This design was run with modified .lib files in place of the original ASAP7 PDK's. Gate delays, capacitances and power were changed (see the excerpt below), so these are not the results of the original ASAP7. The PDK's .lef, .gds and wire RC files are unchanged.

$ cat src/rtl/mult_share_arbiter.sv
// rtl/mult_share_arbiter.sv - round-robin share of one signed multiplier across NUM_REQ requesters.
// Define MULT_ARB_FIXED_PRIO_EN for fixed lowest-index-wins priority instead of round-robin.

module signed_multiplier #(
  parameter int W = 24
) (
  input  logic [W-1:0]   a,
  input  logic [W-1:0]   b,
  output logic [2*W-1:0] p
);
  logic signed [2*W-1:0] ax, bx;

  // Sign-extend to full product width so the low 2W bits are the exact signed product.
  assign ax = {{W{a[W-1]}}, a};
  assign bx = {{W{b[W-1]}}, b};
  assign p  = ax * bx;
endmodule

module mult_share_arbiter #(
  parameter int WIDTH_IN   = 24,
  parameter int NUM_REQ    = 4,
  parameter int PIPE_EXTRA = 0,
  parameter int ID_W       = $clog2(NUM_REQ)
) (
  input  logic                         clk,
  input  logic                         rst,
  input  logic [NUM_REQ-1:0]           req_valid,
  input  logic [NUM_REQ*WIDTH_IN-1:0]  req_a,
  input  logic [NUM_REQ*WIDTH_IN-1:0]  req_b,
  output logic [NUM_REQ-1:0]           req_ready,
  output logic                         res_valid,
  output logic [ID_W-1:0]              res_id,
  output logic [2*WIDTH_IN-1:0]        res_p,
  input  logic                         res_ready,
  output logic                         busy
);
  localparam int NS = PIPE_EXTRA + 1;

  logic                  advance;
  logic                  xfer;
  logic                  found;
  int                    idx;
  logic [NUM_REQ-1:0]    grant;
  logic [ID_W-1:0]       gidx;
  logic [ID_W-1:0]       ptr;

  logic                  s0_v;
  logic [ID_W-1:0]       s0_id;
  logic [WIDTH_IN-1:0]   s0_a;
  logic [WIDTH_IN-1:0]   s0_b;
  logic [2*WIDTH_IN-1:0] prod;

  // st_*[0] is the product register; the rest are the optional extra stages.
  logic [NS-1:0]         st_v;
  logic [ID_W-1:0]       st_id [NS];
  logic [2*WIDTH_IN-1:0] st_p  [NS];

  assign res_valid = st_v[NS-1];
  assign res_id    = st_id[NS-1];
  assign res_p     = st_p[NS-1];
  assign advance   = !res_valid || res_ready;
  assign busy      = s0_v || (|st_v);

`ifdef MULT_ARB_FIXED_PRIO_EN
  assign ptr = '0;
`else
  logic [ID_W-1:0] rr_ptr;

  assign ptr = rr_ptr;

  always_ff @(posedge clk or posedge rst) begin
    if (rst) begin
      rr_ptr <= '0;
    end else if (xfer) begin
      rr_ptr <= (int'(gidx) == NUM_REQ - 1) ? '0 : gidx + 1'b1;
    end
  end
`endif

  always_comb begin
    grant = '0;
    gidx  = '0;
    found = 1'b0;
    idx   = 0;
    for (int k = 0; k < NUM_REQ; k++) begin
      idx = int'(ptr) + k;
      if (idx >= NUM_REQ) idx = idx - NUM_REQ;
      if (!found && req_valid[idx]) begin
        found      = 1'b1;
        grant[idx] = 1'b1;
        gidx       = ID_W'(idx);
      end
    end
  end

  assign req_ready = (advance && !rst) ? grant : '0;
  assign xfer      = |req_ready;

  signed_multiplier #(.W(WIDTH_IN)) u_mul (
    .a (s0_a),
    .b (s0_b),
    .p (prod)
  );

  // The whole pipeline moves in lockstep on advance, so ordering is preserved under stalls.
  always_ff @(posedge clk or posedge rst) begin
    if (rst) begin
      s0_v  <= 1'b0;
      s0_id <= '0;
      s0_a  <= '0;
      s0_b  <= '0;
      st_v  <= '0;
      for (int k = 0; k < NS; k++) begin
        st_id[k] <= '0;
        st_p[k]  <= '0;
      end
    end else if (advance) begin
      s0_v <= xfer;
      if (xfer) begin
        s0_id <= gidx;
        s0_a  <= req_a[int'(gidx)*WIDTH_IN +: WIDTH_IN];
        s0_b  <= req_b[int'(gidx)*WIDTH_IN +: WIDTH_IN];
      end
      st_v[0]  <= s0_v;
      st_id[0] <= s0_id;
      st_p[0]  <= prod;
      for (int k = 1; k < NS; k++) begin
        st_v[k]  <= st_v[k-1];
        st_id[k] <= st_id[k-1];
        st_p[k]  <= st_p[k-1];
      end
    end
  end
endmodule

$ cat config.mk
export PLATFORM = asap7
export DESIGN_NAME = mult_share_arbiter
export DESIGN_NICKNAME = d
export VERILOG_FILES = /design/src/rtl/mult_share_arbiter.sv
export SDC_FILE = /design/constraint.sdc
export NUM_CORES = 2
export LEC_CHECK = 0
export BUFFER_PORTS_ARGS = -buffer_cell BUFx2_ASAP7_75t_R
export CAP_MARGIN = 20
export CORE_MARGIN = 0.5
export CORE_UTILIZATION = 40
export CORNER = TC
export CTS_CLUSTER_DIAMETER = 20
export CTS_CLUSTER_SIZE = 40
export DETAILED_ROUTE_END_ITERATION = 10
export GPL_TIMING_DRIVEN = 0
export PLACE_DENSITY = 0.68
export SETUP_SLACK_MARGIN = 50.0
export SLEW_MARGIN = 15
export SYNTH_ARGS = -nofsm -noshare
export SYNTH_HDL_FRONTEND = slang
export SYNTH_SLANG_ARGS = --single-unit
export TC_NLDM_LIB_FILES = /design/modified/asap7sc7p5t_AO_RVT_TT_nldm_211120.lib /design/modified/asap7sc7p5t_INVBUF_RVT_TT_nldm_220122.lib /design/modified/asap7sc7p5t_OA_RVT_TT_nldm_211120.lib /design/modified/asap7sc7p5t_SIMPLE_RVT_TT_nldm_211120.lib /design/modified/asap7sc7p5t_SEQ_RVT_TT_nldm_220123.lib
$ cat constraint.sdc
# times in ps, capacitances in fF
create_clock -name clk -period 1090 [get_ports clk]
set_input_delay 163.5 -clock clk [delete_from_list [all_inputs] [get_ports clk]]
set_output_delay 163.5 -clock clk [all_outputs]
set_load 0.5 [all_outputs]
$ cat asap7_excerpts/config.mk
# From asap7/config.mk (excerpt)
# A value set with ?= is a default, which the design's own settings replace.
export DONT_USE_CELLS          = *x1p*_ASAP7* *xp*_ASAP7*
export DONT_USE_CELLS          += SDF* ICG*
export PLACE_DENSITY ?= 0.60
export MIN_ROUTING_LAYER       ?= M2
export MIN_CLK_ROUTING_LAYER   ?= M4
export MAX_ROUTING_LAYER       ?= M7
$ cat asap7_excerpts/tech.lef
# From asap7/lef/asap7_tech_1x_201209.lef (excerpt)
LAYER M1
  TYPE ROUTING ;
  DIRECTION VERTICAL ;
  PITCH 0.036 ;
  WIDTH 0.018 ;
END M1
LAYER M2
  TYPE ROUTING ;
  DIRECTION HORIZONTAL ;
  WIDTH 0.018 ;
  PITCH 0.045 0.036 ;
END M2
LAYER M3
  TYPE ROUTING ;
  DIRECTION VERTICAL ;
  PITCH 0.036 ;
  WIDTH 0.018 ;
END M3
LAYER M4
  TYPE ROUTING ;
  DIRECTION HORIZONTAL ;
  PITCH 0.048 ;
  WIDTH 0.024 ;
END M4
LAYER M5
  TYPE ROUTING ;
  DIRECTION VERTICAL ;
  PITCH 0.048 ;
  WIDTH 0.024 ;
END M5
LAYER M6
  TYPE ROUTING ;
  DIRECTION HORIZONTAL ;
  PITCH 0.064 ;
  WIDTH 0.032 ;
END M6
LAYER M7
  TYPE ROUTING ;
  DIRECTION VERTICAL ;
  PITCH 0.064 ;
  WIDTH 0.032 ;
  TYPE ROUTING ;
  DIRECTION VERTICAL ;
END M7
# From asap7/lef/asap7sc7p5t_28_R_1x_220121a.lef (excerpt)
SITE asap7sc7p5t
  CLASS CORE ;
  SIZE 0.054 BY 0.270 ;
END asap7sc7p5t
$ cat asap7_excerpts/setRC.tcl
# From asap7/setRC.tcl (excerpt)
# Resistance in kohm and capacitance in fF, per um of wire. Final timing uses extracted values instead.
set_layer_rc -layer M2 -resistance 4.62311E-02 -capacitance 1.84542E-01
set_layer_rc -layer M3 -resistance 3.63251E-02 -capacitance 1.53955E-01
set_layer_rc -layer M4 -resistance 2.03083E-02 -capacitance 1.89434E-01
set_layer_rc -layer M5 -resistance 1.93005E-02 -capacitance 1.71593E-01
set_layer_rc -layer M6 -resistance 1.18619E-02 -capacitance 1.76146E-01
set_layer_rc -layer M7 -resistance 1.25311E-02 -capacitance 1.47030E-01
set_wire_rc -signal -resistance 3.23151E-02 -capacitance 1.73323E-01
set_wire_rc -clock -resistance 5.13971E-02 -capacitance 1.44549E-01
$ cat asap7_excerpts/modified/cells.lib
/* Modified .lib (not the original ASAP7 values) */
/* Excerpt of the modified library that the flow read. It holds, for a selection of cell families,
   the type with the most total area after synthesis. It also covers part of the worst setup path
   after synthesis. Some of that path's arcs have their delay table, with only the index points near
   the path's slews and loads. Of an arc's conditions, only those that set its delay on the path are
   kept. The other tables are samples, cut to their first index points. All files have the units and
   conditions of the first. Everything else is left out. */
/* /design/modified/asap7sc7p5t_AO_RVT_TT_nldm_211120.lib (modified) */
library (asap7sc7p5t_AO_RVT_TT_nldm_211120) {
  delay_model : table_lookup;
  capacitive_load_unit (1,ff);
  leakage_power_unit : "1pW";
  time_unit : "1ps";
  voltage_unit : "1V";
  nom_voltage : 0.7;
  lu_table_template (delay_template_7x7_x1) {
    variable_1 : input_net_transition;
    variable_2 : total_output_net_capacitance;
  }
  cell (AO21x1_ASAP7_75t_R) {
    area : 0.08748;
    leakage_power () {
      value : 143.173;
    }
    pin (Y) {
      direction : output;
      function : "(A1 * A2) + (B)";
      max_capacitance : 46.08;
      timing () {
        related_pin : "A2";
        timing_sense : positive_unate;
        timing_type : combinational;
        cell_rise (delay_template_7x7_x1) {
          index_1 ("5, 10");
          index_2 ("0.72, 1.44, 2.88");
          values ( \
            "12.4348, 14.8778, 19.3198", \
            "13.5636, 16.0016, 20.4465" \
          );
        }
      }
    }
    pin (A1) {
      direction : input;
      capacitance : 0.550465;
    }
    pin (A2) {
      direction : input;
      capacitance : 0.56432;
    }
    pin (B) {
      direction : input;
      capacitance : 0.56503;
    }
  }
}
/* /design/modified/asap7sc7p5t_INVBUF_RVT_TT_nldm_220122.lib (modified) */
library (asap7sc7p5t_INVBUF_RVT_TT_nldm_211120) {
  lu_table_template (delay_template_7x7_x1) {
    variable_1 : input_net_transition;
    variable_2 : total_output_net_capacitance;
  }
  power_lut_template (power_template_7x7_x1) {
    variable_1 : input_transition_time;
    variable_2 : total_output_net_capacitance;
  }
  cell (BUFx2_ASAP7_75t_R) {
    area : 0.0729;
    leakage_power () {
      value : 245.567;
    }
    pin (Y) {
      direction : output;
      function : "A";
      max_capacitance : 92.16;
      timing () {
        related_pin : "A";
        timing_sense : positive_unate;
        timing_type : combinational;
        cell_rise (delay_template_7x7_x1) {
          index_1 ("5, 10, 20, 40");
          index_2 ("5.76, 11.52");
          values ( \
            "16.1903, 23.2519", \
            "17.3123, 24.3319", \
            "19.2364, 26.2543", \
            "22.645, 29.6929" \
          );
        }
      }
    }
    pin (A) {
      direction : input;
      capacitance : 0.523593;
    }
  }
  cell (INVx1_ASAP7_75t_R) {
    area : 0.04374;
    leakage_power () {
      value : 76.7382;
    }
    pin (Y) {
      direction : output;
      function : "!A";
      max_capacitance : 46.08;
      timing () {
        related_pin : "A";
        timing_sense : negative_unate;
        timing_type : combinational;
        cell_rise (delay_template_7x7_x1) {
          index_1 ("20, 40, 80");
          index_2 ("1.44, 2.88");
          values ( \
            "8.55042, 11.8522", \
            "11.5912, 15.8122", \
            "15.749, 21.6948" \
          );
        }
      }
      internal_power () {
        related_pin : "A";
        rise_power (power_template_7x7_x1) {
          index_1 ("5, 10");
          index_2 ("0.72, 1.44");
          values ( \
            "0.0778086, 0.0798445", \
            "0.0743917, 0.0763123" \
          );
        }
      }
    }
    pin (A) {
      direction : input;
      capacitance : 0.576533;
    }
  }
}
/* /design/modified/asap7sc7p5t_OA_RVT_TT_nldm_211120.lib (modified) */
library (asap7sc7p5t_OA_RVT_TT_nldm_211120) {
  lu_table_template (delay_template_7x7_x1) {
    variable_1 : input_net_transition;
    variable_2 : total_output_net_capacitance;
  }
  cell (OA211x2_ASAP7_75t_R) {
    area : 0.11664;
    leakage_power () {
      value : 231.331;
    }
    pin (Y) {
      direction : output;
      function : "(A1 * B * C) + (A2 * B * C)";
      max_capacitance : 92.16;
      timing () {
        related_pin : "A2";
        timing_sense : positive_unate;
        timing_type : combinational;
        cell_fall (delay_template_7x7_x1) {
          index_1 ("10, 20, 40");
          index_2 ("1.44, 2.88");
          values ( \
            "30.256, 33.898", \
            "32.93, 36.5679", \
            "39.0577, 42.6505" \
          );
        }
      }
    }
    pin (A1) {
      direction : input;
      capacitance : 0.556425;
    }
    pin (A2) {
      direction : input;
      capacitance : 0.589275;
    }
    pin (B) {
      direction : input;
      capacitance : 0.448946;
    }
    pin (C) {
      direction : input;
      capacitance : 0.461078;
    }
  }
}
/* /design/modified/asap7sc7p5t_SIMPLE_RVT_TT_nldm_211120.lib (modified) */
library (asap7sc7p5t_SIMPLE_RVT_TT_nldm_211120) {
  lu_table_template (delay_template_7x7_x1) {
    variable_1 : input_net_transition;
    variable_2 : total_output_net_capacitance;
  }
  power_lut_template (power_template_7x7_x1) {
    variable_1 : input_transition_time;
    variable_2 : total_output_net_capacitance;
  }
  cell (AND2x2_ASAP7_75t_R) {
    area : 0.08748;
    leakage_power () {
      value : 301.07;
    }
    pin (Y) {
      direction : output;
      function : "(A * B)";
      max_capacitance : 92.16;
      timing () {
        related_pin : "A";
        timing_sense : positive_unate;
        timing_type : combinational;
        cell_rise (delay_template_7x7_x1) {
          index_1 ("5, 10, 20");
          index_2 ("1.44, 2.88");
          values ( \
            "12.5578, 14.8735", \
            "13.3406, 15.6493", \
            "14.8325, 17.1372" \
          );
        }
      }
    }
    pin (A) {
      direction : input;
      capacitance : 0.63799;
    }
    pin (B) {
      direction : input;
      capacitance : 0.694745;
    }
  }
  cell (FAx1_ASAP7_75t_R) {
    area : 0.20412;
    leakage_power () {
      value : 263.114;
    }
    pin (CON) {
      direction : output;
      function : "(!A * !B) + (!A * !CI) + (!B * !CI)";
      max_capacitance : 46.08;
      internal_power () {
        related_pin : "CI";
        when : "(!A * B)";
        rise_power (power_template_7x7_x1) {
          index_1 ("5, 10");
          index_2 ("0.72, 1.44, 2.88");
          values ( \
            "0.153781, 0.154378, 0.154944", \
            "0.152693, 0.153219, 0.153915" \
          );
        }
      }
    }
    pin (SN) {
      direction : output;
      function : "(A * B * !CI) + (A * !B * CI) + (!A * B * CI) + (!A * !B * !CI)";
      max_capacitance : 46.08;
      timing () {
        related_pin : "A";
        timing_sense : positive_unate;
        timing_type : combinational;
        when : "(B * !CI)";
        cell_fall (delay_template_7x7_x1) {
          index_1 ("10, 20");
          index_2 ("1.44, 2.88, 5.76, 11.52");
          values ( \
            "40.7895, 61.5962, 103.038, 185.528", \
            "42.9987, 63.838, 105.301, 188.203" \
          );
        }
      }
    }
    pin (A) {
      direction : input;
      capacitance : 2.2837;
    }
    pin (B) {
      direction : input;
      capacitance : 2.49589;
    }
    pin (CI) {
      direction : input;
      capacitance : 1.86807;
    }
  }
  cell (NAND2x1_ASAP7_75t_R) {
    area : 0.08748;
    leakage_power () {
      value : 167.873;
    }
    pin (Y) {
      direction : output;
      function : "(!A) + (!B)";
      max_capacitance : 46.08;
      timing () {
        related_pin : "A";
        timing_sense : negative_unate;
        timing_type : combinational;
        cell_rise (delay_template_7x7_x1) {
          index_1 ("5, 10, 20");
          index_2 ("0.72, 1.44, 2.88");
          values ( \
            "9.96202, 12.8076, 18.3579", \
            "11.6088, 14.5478, 20.0796", \
            "15.1207, 18.0043, 23.6046" \
          );
        }
      }
    }
    pin (A) {
      direction : input;
      capacitance : 1.0892;
    }
    pin (B) {
      direction : input;
      capacitance : 1.08936;
    }
  }
  cell (NOR2x1_ASAP7_75t_R) {
    area : 0.08748;
    leakage_power () {
      value : 136.224;
    }
    pin (Y) {
      direction : output;
      function : "(!A * !B)";
      max_capacitance : 46.08;
      timing () {
        related_pin : "B";
        timing_sense : negative_unate;
        timing_type : combinational;
        cell_fall (delay_template_7x7_x1) {
          index_1 ("20, 40");
          index_2 ("1.44, 2.88");
          values ( \
            "14.5374, 19.4697", \
            "19.1829, 25.6802" \
          );
        }
      }
      internal_power () {
        related_pin : "B";
        rise_power (power_template_7x7_x1) {
          index_1 ("5, 10");
          index_2 ("0.72, 1.44, 2.88");
          values ( \
            "0.212115, 0.216272, 0.21926", \
            "0.205391, 0.211787, 0.213561" \
          );
        }
      }
    }
    pin (A) {
      direction : input;
      capacitance : 1.01137;
    }
    pin (B) {
      direction : input;
      capacitance : 1.02735;
    }
  }
  cell (OR3x1_ASAP7_75t_R) {
    area : 0.08748;
    leakage_power () {
      value : 208.44;
    }
    pin (Y) {
      direction : output;
      function : "(A) + (B) + (C)";
      max_capacitance : 46.08;
      timing () {
        related_pin : "B";
        timing_sense : positive_unate;
        timing_type : combinational;
        cell_fall (delay_template_7x7_x1) {
          index_1 ("5, 10, 20");
          index_2 ("1.44, 2.88, 5.76");
          values ( \
            "31.6498, 37.6859, 48.1867", \
            "32.7993, 38.8559, 49.3546", \
            "35.2443, 41.2974, 51.7977" \
          );
        }
      }
    }
    pin (A) {
      direction : input;
      capacitance : 0.727556;
    }
    pin (B) {
      direction : input;
      capacitance : 0.680266;
    }
    pin (C) {
      direction : input;
      capacitance : 0.680618;
    }
  }
  cell (TIEHIx1_ASAP7_75t_R) {
    area : 0.04374;
    leakage_power () {
      value : 1.16619;
    }
    pin (H) {
      direction : output;
      function : "1";
    }
  }
  cell (XOR2x2_ASAP7_75t_R) {
    area : 0.16038;
    leakage_power () {
      value : 256.046;
    }
    pin (Y) {
      direction : output;
      function : "(A * !B) + (!A * B)";
      max_capacitance : 92.16;
      timing () {
        related_pin : "A";
        timing_sense : positive_unate;
        timing_type : combinational;
        when : "!B";
        cell_rise (delay_template_7x7_x1) {
          index_1 ("5, 10");
          index_2 ("1.44, 2.88, 5.76");
          values ( \
            "14.7823, 17.2893, 21.5859", \
            "15.5564, 18.0617, 22.3582" \
          );
        }
      }
    }
    pin (A) {
      direction : input;
      capacitance : 0.893212;
    }
    pin (B) {
      direction : input;
      capacitance : 0.94287;
    }
  }
}
/* /design/modified/asap7sc7p5t_SEQ_RVT_TT_nldm_220123.lib (modified) */
library (asap7sc7p5t_SEQ_RVT_TT_nldm_220123) {
  lu_table_template (delay_template_7x7) {
    variable_1 : input_net_transition;
    variable_2 : total_output_net_capacitance;
  }
  cell (DFFASRHQNx1_ASAP7_75t_R) {
    area : 0.37908;
    leakage_power () {
      value : 352.037;
    }
    pin (QN) {
      direction : output;
      function : "IQN";
      max_capacitance : 46.08;
      timing () {
        related_pin : "CLK";
        timing_sense : non_unate;
        timing_type : rising_edge;
        cell_rise (delay_template_7x7) {
          index_1 ("5, 10, 20");
          index_2 ("1.44, 2.88");
          values ( \
            "56.4726, 65.0016", \
            "58.1956, 66.7304", \
            "61.5683, 70.0939" \
          );
        }
      }
    }
    pin (CLK) {
      direction : input;
      capacitance : 0.439754;
    }
    pin (D) {
      direction : input;
      capacitance : 0.533595;
    }
    pin (RESETN) {
      direction : input;
      capacitance : 0.7028;
    }
    pin (SETN) {
      direction : input;
      capacitance : 1.02548;
    }
    ff (IQN,IQNN) {
      clear : "!SETN";
      clocked_on : "CLK";
      next_state : "!D";
      preset : "!RESETN";
    }
  }
}
Results with the modified .lib:
# Word level (Yosys, flattened, before mapping)
# Index checks and enable logic that the tools add are counted.
# Widths: inputs -> output; s select.
# word_totals
register_bits	104
input_bits	199
out_inout_bits	56
elab_cells	90
# classes
add_sub_neg	8
multipliers	2
n_lt_le_gt_ge	12
eq_ne	1
shift	2
mux	37
bitwise_logic	3
reduce_logical	17
# ops
op	n
$ge 32x1->1 const B	4
$lt 32x4->1 const B	4
$mux 32	4
$shiftx 96x32->24	1
$shiftx 96x8->24	1
$mul 24x24->48	1
$mux 4	5
$mux 1	15
$or 4x4->4	3
$sub 3x3->4 const B	3
$mux 2	5
$ge 3x3->1 const B	3
$bmux 1 s2	4
$demux 1 s2	4
$logic_and 1x1->1	8
$add 2x2->3 const B	2
$logic_not 1->1	5
$mul 2x2->4 const B	1
$reduce_or 4->1	1
$sub 2x3->4 const B	1
$add 2x1->3 const B	1
$ge 2x3->1 const B	1
$add 2x1->2 const B	1
$eq 2x1->1 const B	1
2 further kinds	3

# Depth between registers and ports, before layout
# depth
word_depth	18
ltp_mapped	31
depth_no_buf	28

# By module
# From an unflattened synthesis, not the netlist that was laid out.
# hier_totals
cells_unflattened	3701
hier_area_um2	404.916
# modules_own_cells
module	n_inst	cells_each	area_each_um2	seq_area_each_um2
signed_multiplier	1	3004	310.918	0.000
mult_share_arbiter	1	697	93.997	39.424

# Worst setup path after synthesis
# OpenSTA, ideal clock, no wires.
# synth_path
path_type	reg2reg
start	register s0_a[0]
end	register st_p (netlist bit res_p[47])
setup_ps	8.6
arrival_ps	814.1
t_required_ps	1081.4
path_slack_ps	267.2
stages_incl_launch_ff	30
n_path_buf	3
period_less_slack_ps	822.8
path_cell_list	DFFASRHQNx1 BUFx2 BUFx2 BUFx2 NOR2x1 FAx1 INVx1 FAx1 OR3x1 AO21x1 OA21x2 OA21x2 XOR2x2 FAx1 INVx1 FAx1 FAx1 INVx1 FAx1 INVx1 OR3x1 AO21x1 INVx1 OR3x1 OA211x2 OA211x2 AO21x1 AO221x2 OR4x1 OA211x2
# synth_via
elab_chain_cells	1
# synth_rtl
item	line_no	source
start, declared	49	logic [WIDTH_IN-1:0] s0_a;
start signal, assigned	121	s0_a <= req_a[int'(gidx)*WIDTH_IN +: WIDTH_IN];
$mul 24x24->48	16	assign p = ax * bx;
end signal, assigned by index	130	st_p[k] <= st_p[k-1];
end, declared	56	logic [2*WIDTH_IN-1:0] st_p [NS];
# No other way between the ends.
# A chain may end at the register's enable or synchronous reset.

# Final worst setup path
# Ends and elaborated chain as after synthesis.

# Use of the excerpt's cells after synthesis
# synth_cell_usage
lib_cell	n	area_um2
FAx1	559	114.103
NOR2x1	596	52.138
INVx1	1066	46.627
DFFASRHQNx1	104	39.424
AND2x2	257	22.482
XOR2x2	120	19.246
BUFx2	215	15.674
AO21x1	169	14.784
OA211x2	69	8.048
OR3x1	86	7.523
NAND2x1	58	5.074
TIEHIx1	1	0.044
other types (26)	416	51.861
total	3716	397.028

# Slew, load and delay along the worst setup path after synthesis
# OpenSTA, ideal clock, no wires.
# synth_launch
path_type	reg2reg
launch_clock_arrival_ps	0.0
# synth_path_arcs
lib_cell	arc	edge_in_out	input_slew_ps	fanout	load_fF	arc_delay_ps	out_arrival_ps
DFFASRHQNx1	CLK -> QN	rise -> rise	0.0	3	2.16	59.0	59.0
BUFx2	A -> Y	rise -> rise	32.8	10	6.52	22.3	81.4
BUFx2	A -> Y	rise -> rise	19.8	10	7.78	21.7	103.0
BUFx2	A -> Y	rise -> rise	23.0	10	9.22	24.0	127.0
NOR2x1	B -> Y	rise -> fall	26.8	1	2.50	20.1	147.1
FAx1	B -> CON	fall -> rise	23.4	1	0.58	19.3	166.4
INVx1	A -> Y	rise -> fall	26.2	1	2.28	10.1	176.5
FAx1	A -> SN	fall -> fall	11.7	6	4.62	87.0	263.5
OR3x1	C -> Y	fall -> fall	71.6	1	0.56	39.0	302.5
AO21x1	A2 -> Y	fall -> fall	12.3	1	0.64	15.3	317.8
OA21x2	B -> Y	fall -> fall	7.0	1	0.67	14.8	332.5
OA21x2	A2 -> Y	fall -> fall	8.1	1	0.94	21.5	354.0
[... 7 more ...]	n/a	n/a	n/a	n/a	n/a	n/a	n/a
FAx1	CI -> CON	rise -> fall	31.0	2	1.52	21.0	546.6
INVx1	A -> Y	fall -> rise	34.5	3	2.20	12.8	559.5
OR3x1	A -> Y	rise -> rise	15.4	1	0.56	16.2	575.7
AO21x1	A2 -> Y	rise -> rise	9.6	1	0.58	13.0	588.6
INVx1	A -> Y	rise -> fall	7.3	1	0.68	3.7	592.4
OR3x1	B -> Y	fall -> fall	3.9	3	2.15	34.4	626.8
OA211x2	A2 -> Y	fall -> fall	21.8	2	1.61	33.9	660.7
OA211x2	A2 -> Y	fall -> fall	14.9	3	2.36	33.9	694.6
AO21x1	A1 -> Y	fall -> fall	17.2	3	1.91	20.9	715.5
AO221x2	B2 -> Y	fall -> fall	13.0	4	3.34	30.6	746.1
OR4x1	B -> Y	fall -> fall	15.7	1	0.44	35.7	781.8
OA211x2	B -> Y	fall -> fall	12.6	1	0.53	32.3	814.1
# synth_capture
arrival_ps	814.1
t_required_ps	1081.4
path_slack_ps	267.2

Results with the modified .lib:
==> summary.txt <==
Synthesis
  – #FFs+latches synth: 104
  – Syn Inst Count: between 3,000 and 4,000
  – Mapped Avg Cell Area: 0.1068 um2
  – Synth cell types: 38
  – Post-synthesis sequential area ratio: 0.09930
  – Ys Warns: 1
  – Synthesized cell area: a little under 400 um2

Critical path
  – Critical path capture point type: flip-flop
  – Critical path's slowest cell: FAx1
  – Worst path arrival time: roughly 960 ps
  – Critical Path RT: around 1100 ps
  – Slowest stage delay, CP: about 100 ps
  – Largest fanout on the critical path: 10
  – Reg2Reg Launch Point: s0_a[0]$_DFFE_PP0P_
  – Worst path most repeated cell: FAx1
  – WS Path Type: flip-flop to flip-flop
  – Critical path origin: s0_a[0]$_DFFE_PP0P_
  – Crit path launch type: flip-flop
  – Worst reg2reg setup slack: 163 ps

CTS
  – Clock sinks: approximately 100
  – Post-CTS setup buffers: 0
  – CTS clk-pin slew, worst paths: about 14 ps
  – CTS tree: built
  – Root Driver: BUFx8
  – H-tree levels: 3
  – Worst-skew pair later-pin latency: 38 ps
  – CTS Buffer Depth: 2
  – Hold_buf cts: 0
  – CTS resizes: 0
  – TritonCTS Buffers: 9

Floorplanning
  – Initial Utilization: 0.4034
  – Die ar.: roughly 0.0011 mm2
  – Standard-cell rows: roughly 120
  – Die Height: approximately 33 um
  – Die X: around 33 um
  – Io pins: 255
  – Core box area: a little under 0.001 mm2

Timing
  – Unrepaired setup endpoints after global routing: false
  – Endpoints failing hold: 0
  – Fmax achieved: ~1100 MHz
  – Part of the cycle the worst path needs: 0.8504
  – Tmin final: ~930 ps
  – Max Transition Viols Final: 0
  – Worst slew pin tran: around 140 ps
  – Setup_tns: 0 ps
  – Finish-stage setup viols: 0
  – Layout Skew: 3.267 ps
  – Max-slew headroom: 0.5601

Flow run
  – Max Cap Viol: 0

Route
  – WL final: 9407 um
  – Vias: between 20,000 and 30,000
  – Initial drt markers: approximately 720
  – DR vias/cell: roughly 6.5
  – DRC violations left: 0
  – Antenna viol nets, final: 0
  – Post-DR wirelength/cell: ~2.1 um
  – 1st-pass router iterations: 4

GRT
  – Largest net degree at the start of global routing: between 40 and 50
  – Gr ovfl total: 0
  – GRT Total Usage: 0.1104
  – Vias in the first global route: ~27,000
  – First-pass GRT wire length: around 15,000 um

Cells and area
  – Most common cell after layout, fill and taps aside: INVx1
  – Diodes inserted: 0
  – Share of cells above drive strength 1: 0.3087
  – Final-stage net count: between 4,000 and 5,000
  – Fill cells: just over 5,000
  – Most frequent cells in the layout: INVx1 (1,065), NOR2x1 (596), FAx1 (559)
  – Area grow syn2layout: 8.846%

Status
  – Status: finished clean

Placed design
  – Post-detail-place hpwl: between 8000 and 9000 um
  – Gp weighted congestion: between 0.6 and 0.7
  – IO Port Bufs: 254

Worst hold path
  – Critical hold path startpoint: res_p[0]$_DFFE_PP0P_
  – Min-Delay Path Class: flip-flop to flip-flop
## final timing paths
kind,endpoint,depth (start not counted)
hold reg to reg,res_p[0]$_DFFE_PP0P_,1
setup reg to reg,res_p[47]$_DFFE_PP0P_,29
max in group asynchronous,s0_a[18]$_DFFE_PP0P_,3
hold / removal,res_p[0]$_DFFE_PP0P_,1
min in group asynchronous,res_p[9]$_DFFE_PP0P_,2
setup / recovery,res_p[47]$_DFFE_PP0P_,29
## final cells by class
type | count | area [um2] | share of cell area
inverters | 1066 | 46.64 | 0.1079
repair buffers | 256 | 19.27 | 0.04460
plain buffers | 217 | 15.91 | 0.03681
well taps | 291 | 8.486 | 0.01964
multi-input cells | 2328 | 295.0 | 0.6827
clock buffers | 9 | 1.575 | 0.003644
tie cells | 104 | 4.549 | 0.01053
clock inverters | 7 | 1.268 | 0.002935
flip-flops and latches | 104 | 39.42 | 0.09123
## worst max-delay path, delay by kind of cell (launching register included)
family                   cells  cell delay (ps)
AO/OA/AOI/OAI                9              235
AND/OR/NAND/NOR              5              164
XOR/XNOR                     1               24
flip-flops                   1               66
buffers and inverters        8              143
adder cells (fa/ha/maj)      6              278
## flip-flops by register name, indices dropped and copies added, names as in the netlist
| signal | count |
|---|---|
| res_p | 48 |
| s0_b | 24 |
| res_valid | 1 |
| ptr | 2 |
| s0_v | 1 |
| s0_a | 24 |
| s0_id | 2 |
| res_id | 2 |
## Yosys cell counts (all sizes together)
cell | n | share of area
AO32 | 4 | 0.0012
OA211 | 69 | 0.020
OR4 | 6 | 0.0015
AO22 | 1 | 0.00033
AO21 | 169 | 0.037
TIEHI | 1 | 0.00011
OA31 | 2 | 0.0011
OR2 | 64 | 0.014
AND3 | 27 | 0.0059
NAND2 | 58 | 0.013
OA21 | 59 | 0.015
DFFASRHQN | 104 | 0.099
MAJ | 82 | 0.027
OA22 | 2 | 0.00073
OR3 | 87 | 0.019
OAI21 | 19 | 0.0056
AND4 | 8 | 0.0021
INV | 1066 | 0.12
FA | 559 | 0.29
NOR3 | 2 | 0.00081
NOR2 | 596 | 0.13
XOR2 | 120 | 0.048
XNOR2 | 116 | 0.047
BUF | 217 | 0.040
AOI211 | 2 | 0.00088
NAND3 | 1 | 0.00040
OR5 | 2 | 0.00059
OAI22 | 1 | 0.00037
AND2 | 257 | 0.057
OA222 | 1 | 0.00044
AO221 | 4 | 0.0015
AOI21 | 9 | 0.0026
AO33 | 1 | 0.00037
## kinds of logic (layout without fill, tap and decap cells)
logic type | after synthesis | after routing | share of synthesized area
flops | 104 | 104 | 0.09930
fa+ha+maj | 641 | 641 | 0.3145
xor+xnor | 236 | 236 | 0.09541
compound gates | 343 | 343 | 0.08780
other cells | 1 | 104 | 0.0001102
simple gates | 1108 | 1108 | 0.2454
buf+inv | 1283 | 1555 | 0.1575
## layer usage
| layer | vias up | wire [um] | global-route usage |
|---|---|---|---|
| M5 | 6 | 131 | 0.01382 |
| M2 | 16330 | 3194 | 0.2560 |
| M7 | - | 0 | 0 |
| M1 | 10070 | - | - |
| M6 | 0 | 7 | 0 |
| M3 | 2064 | 4660 | 0.2241 |
| M4 | 137 | 1412 | 0.04493 |
## through the flow
stage | setup slack [ps] | cell area (um2) | instances | util | hold slack, ps
floorplan | 267.2 | 401.5 | 3819 | - | 54.56
global placement | 169.6 | 428.5 | 4364 | 0.4354 | 62.23
detailed placement | 163.7 | 429.3 | 4366 | 0.4361 | 62.16
CTS | 161.1 | 432.2 | 4382 | 0.4390 | 61.83
global route | 129.4 | 432.2 | 4382 | 0.4390 | 63.71
finish | 163.0 | 432.2 | 4382 | 0.4390 | 59.88
Power is left out: the tool's default activity adds up to more than one toggle a clock period on the data nets, which glitch-free logic cannot reach.
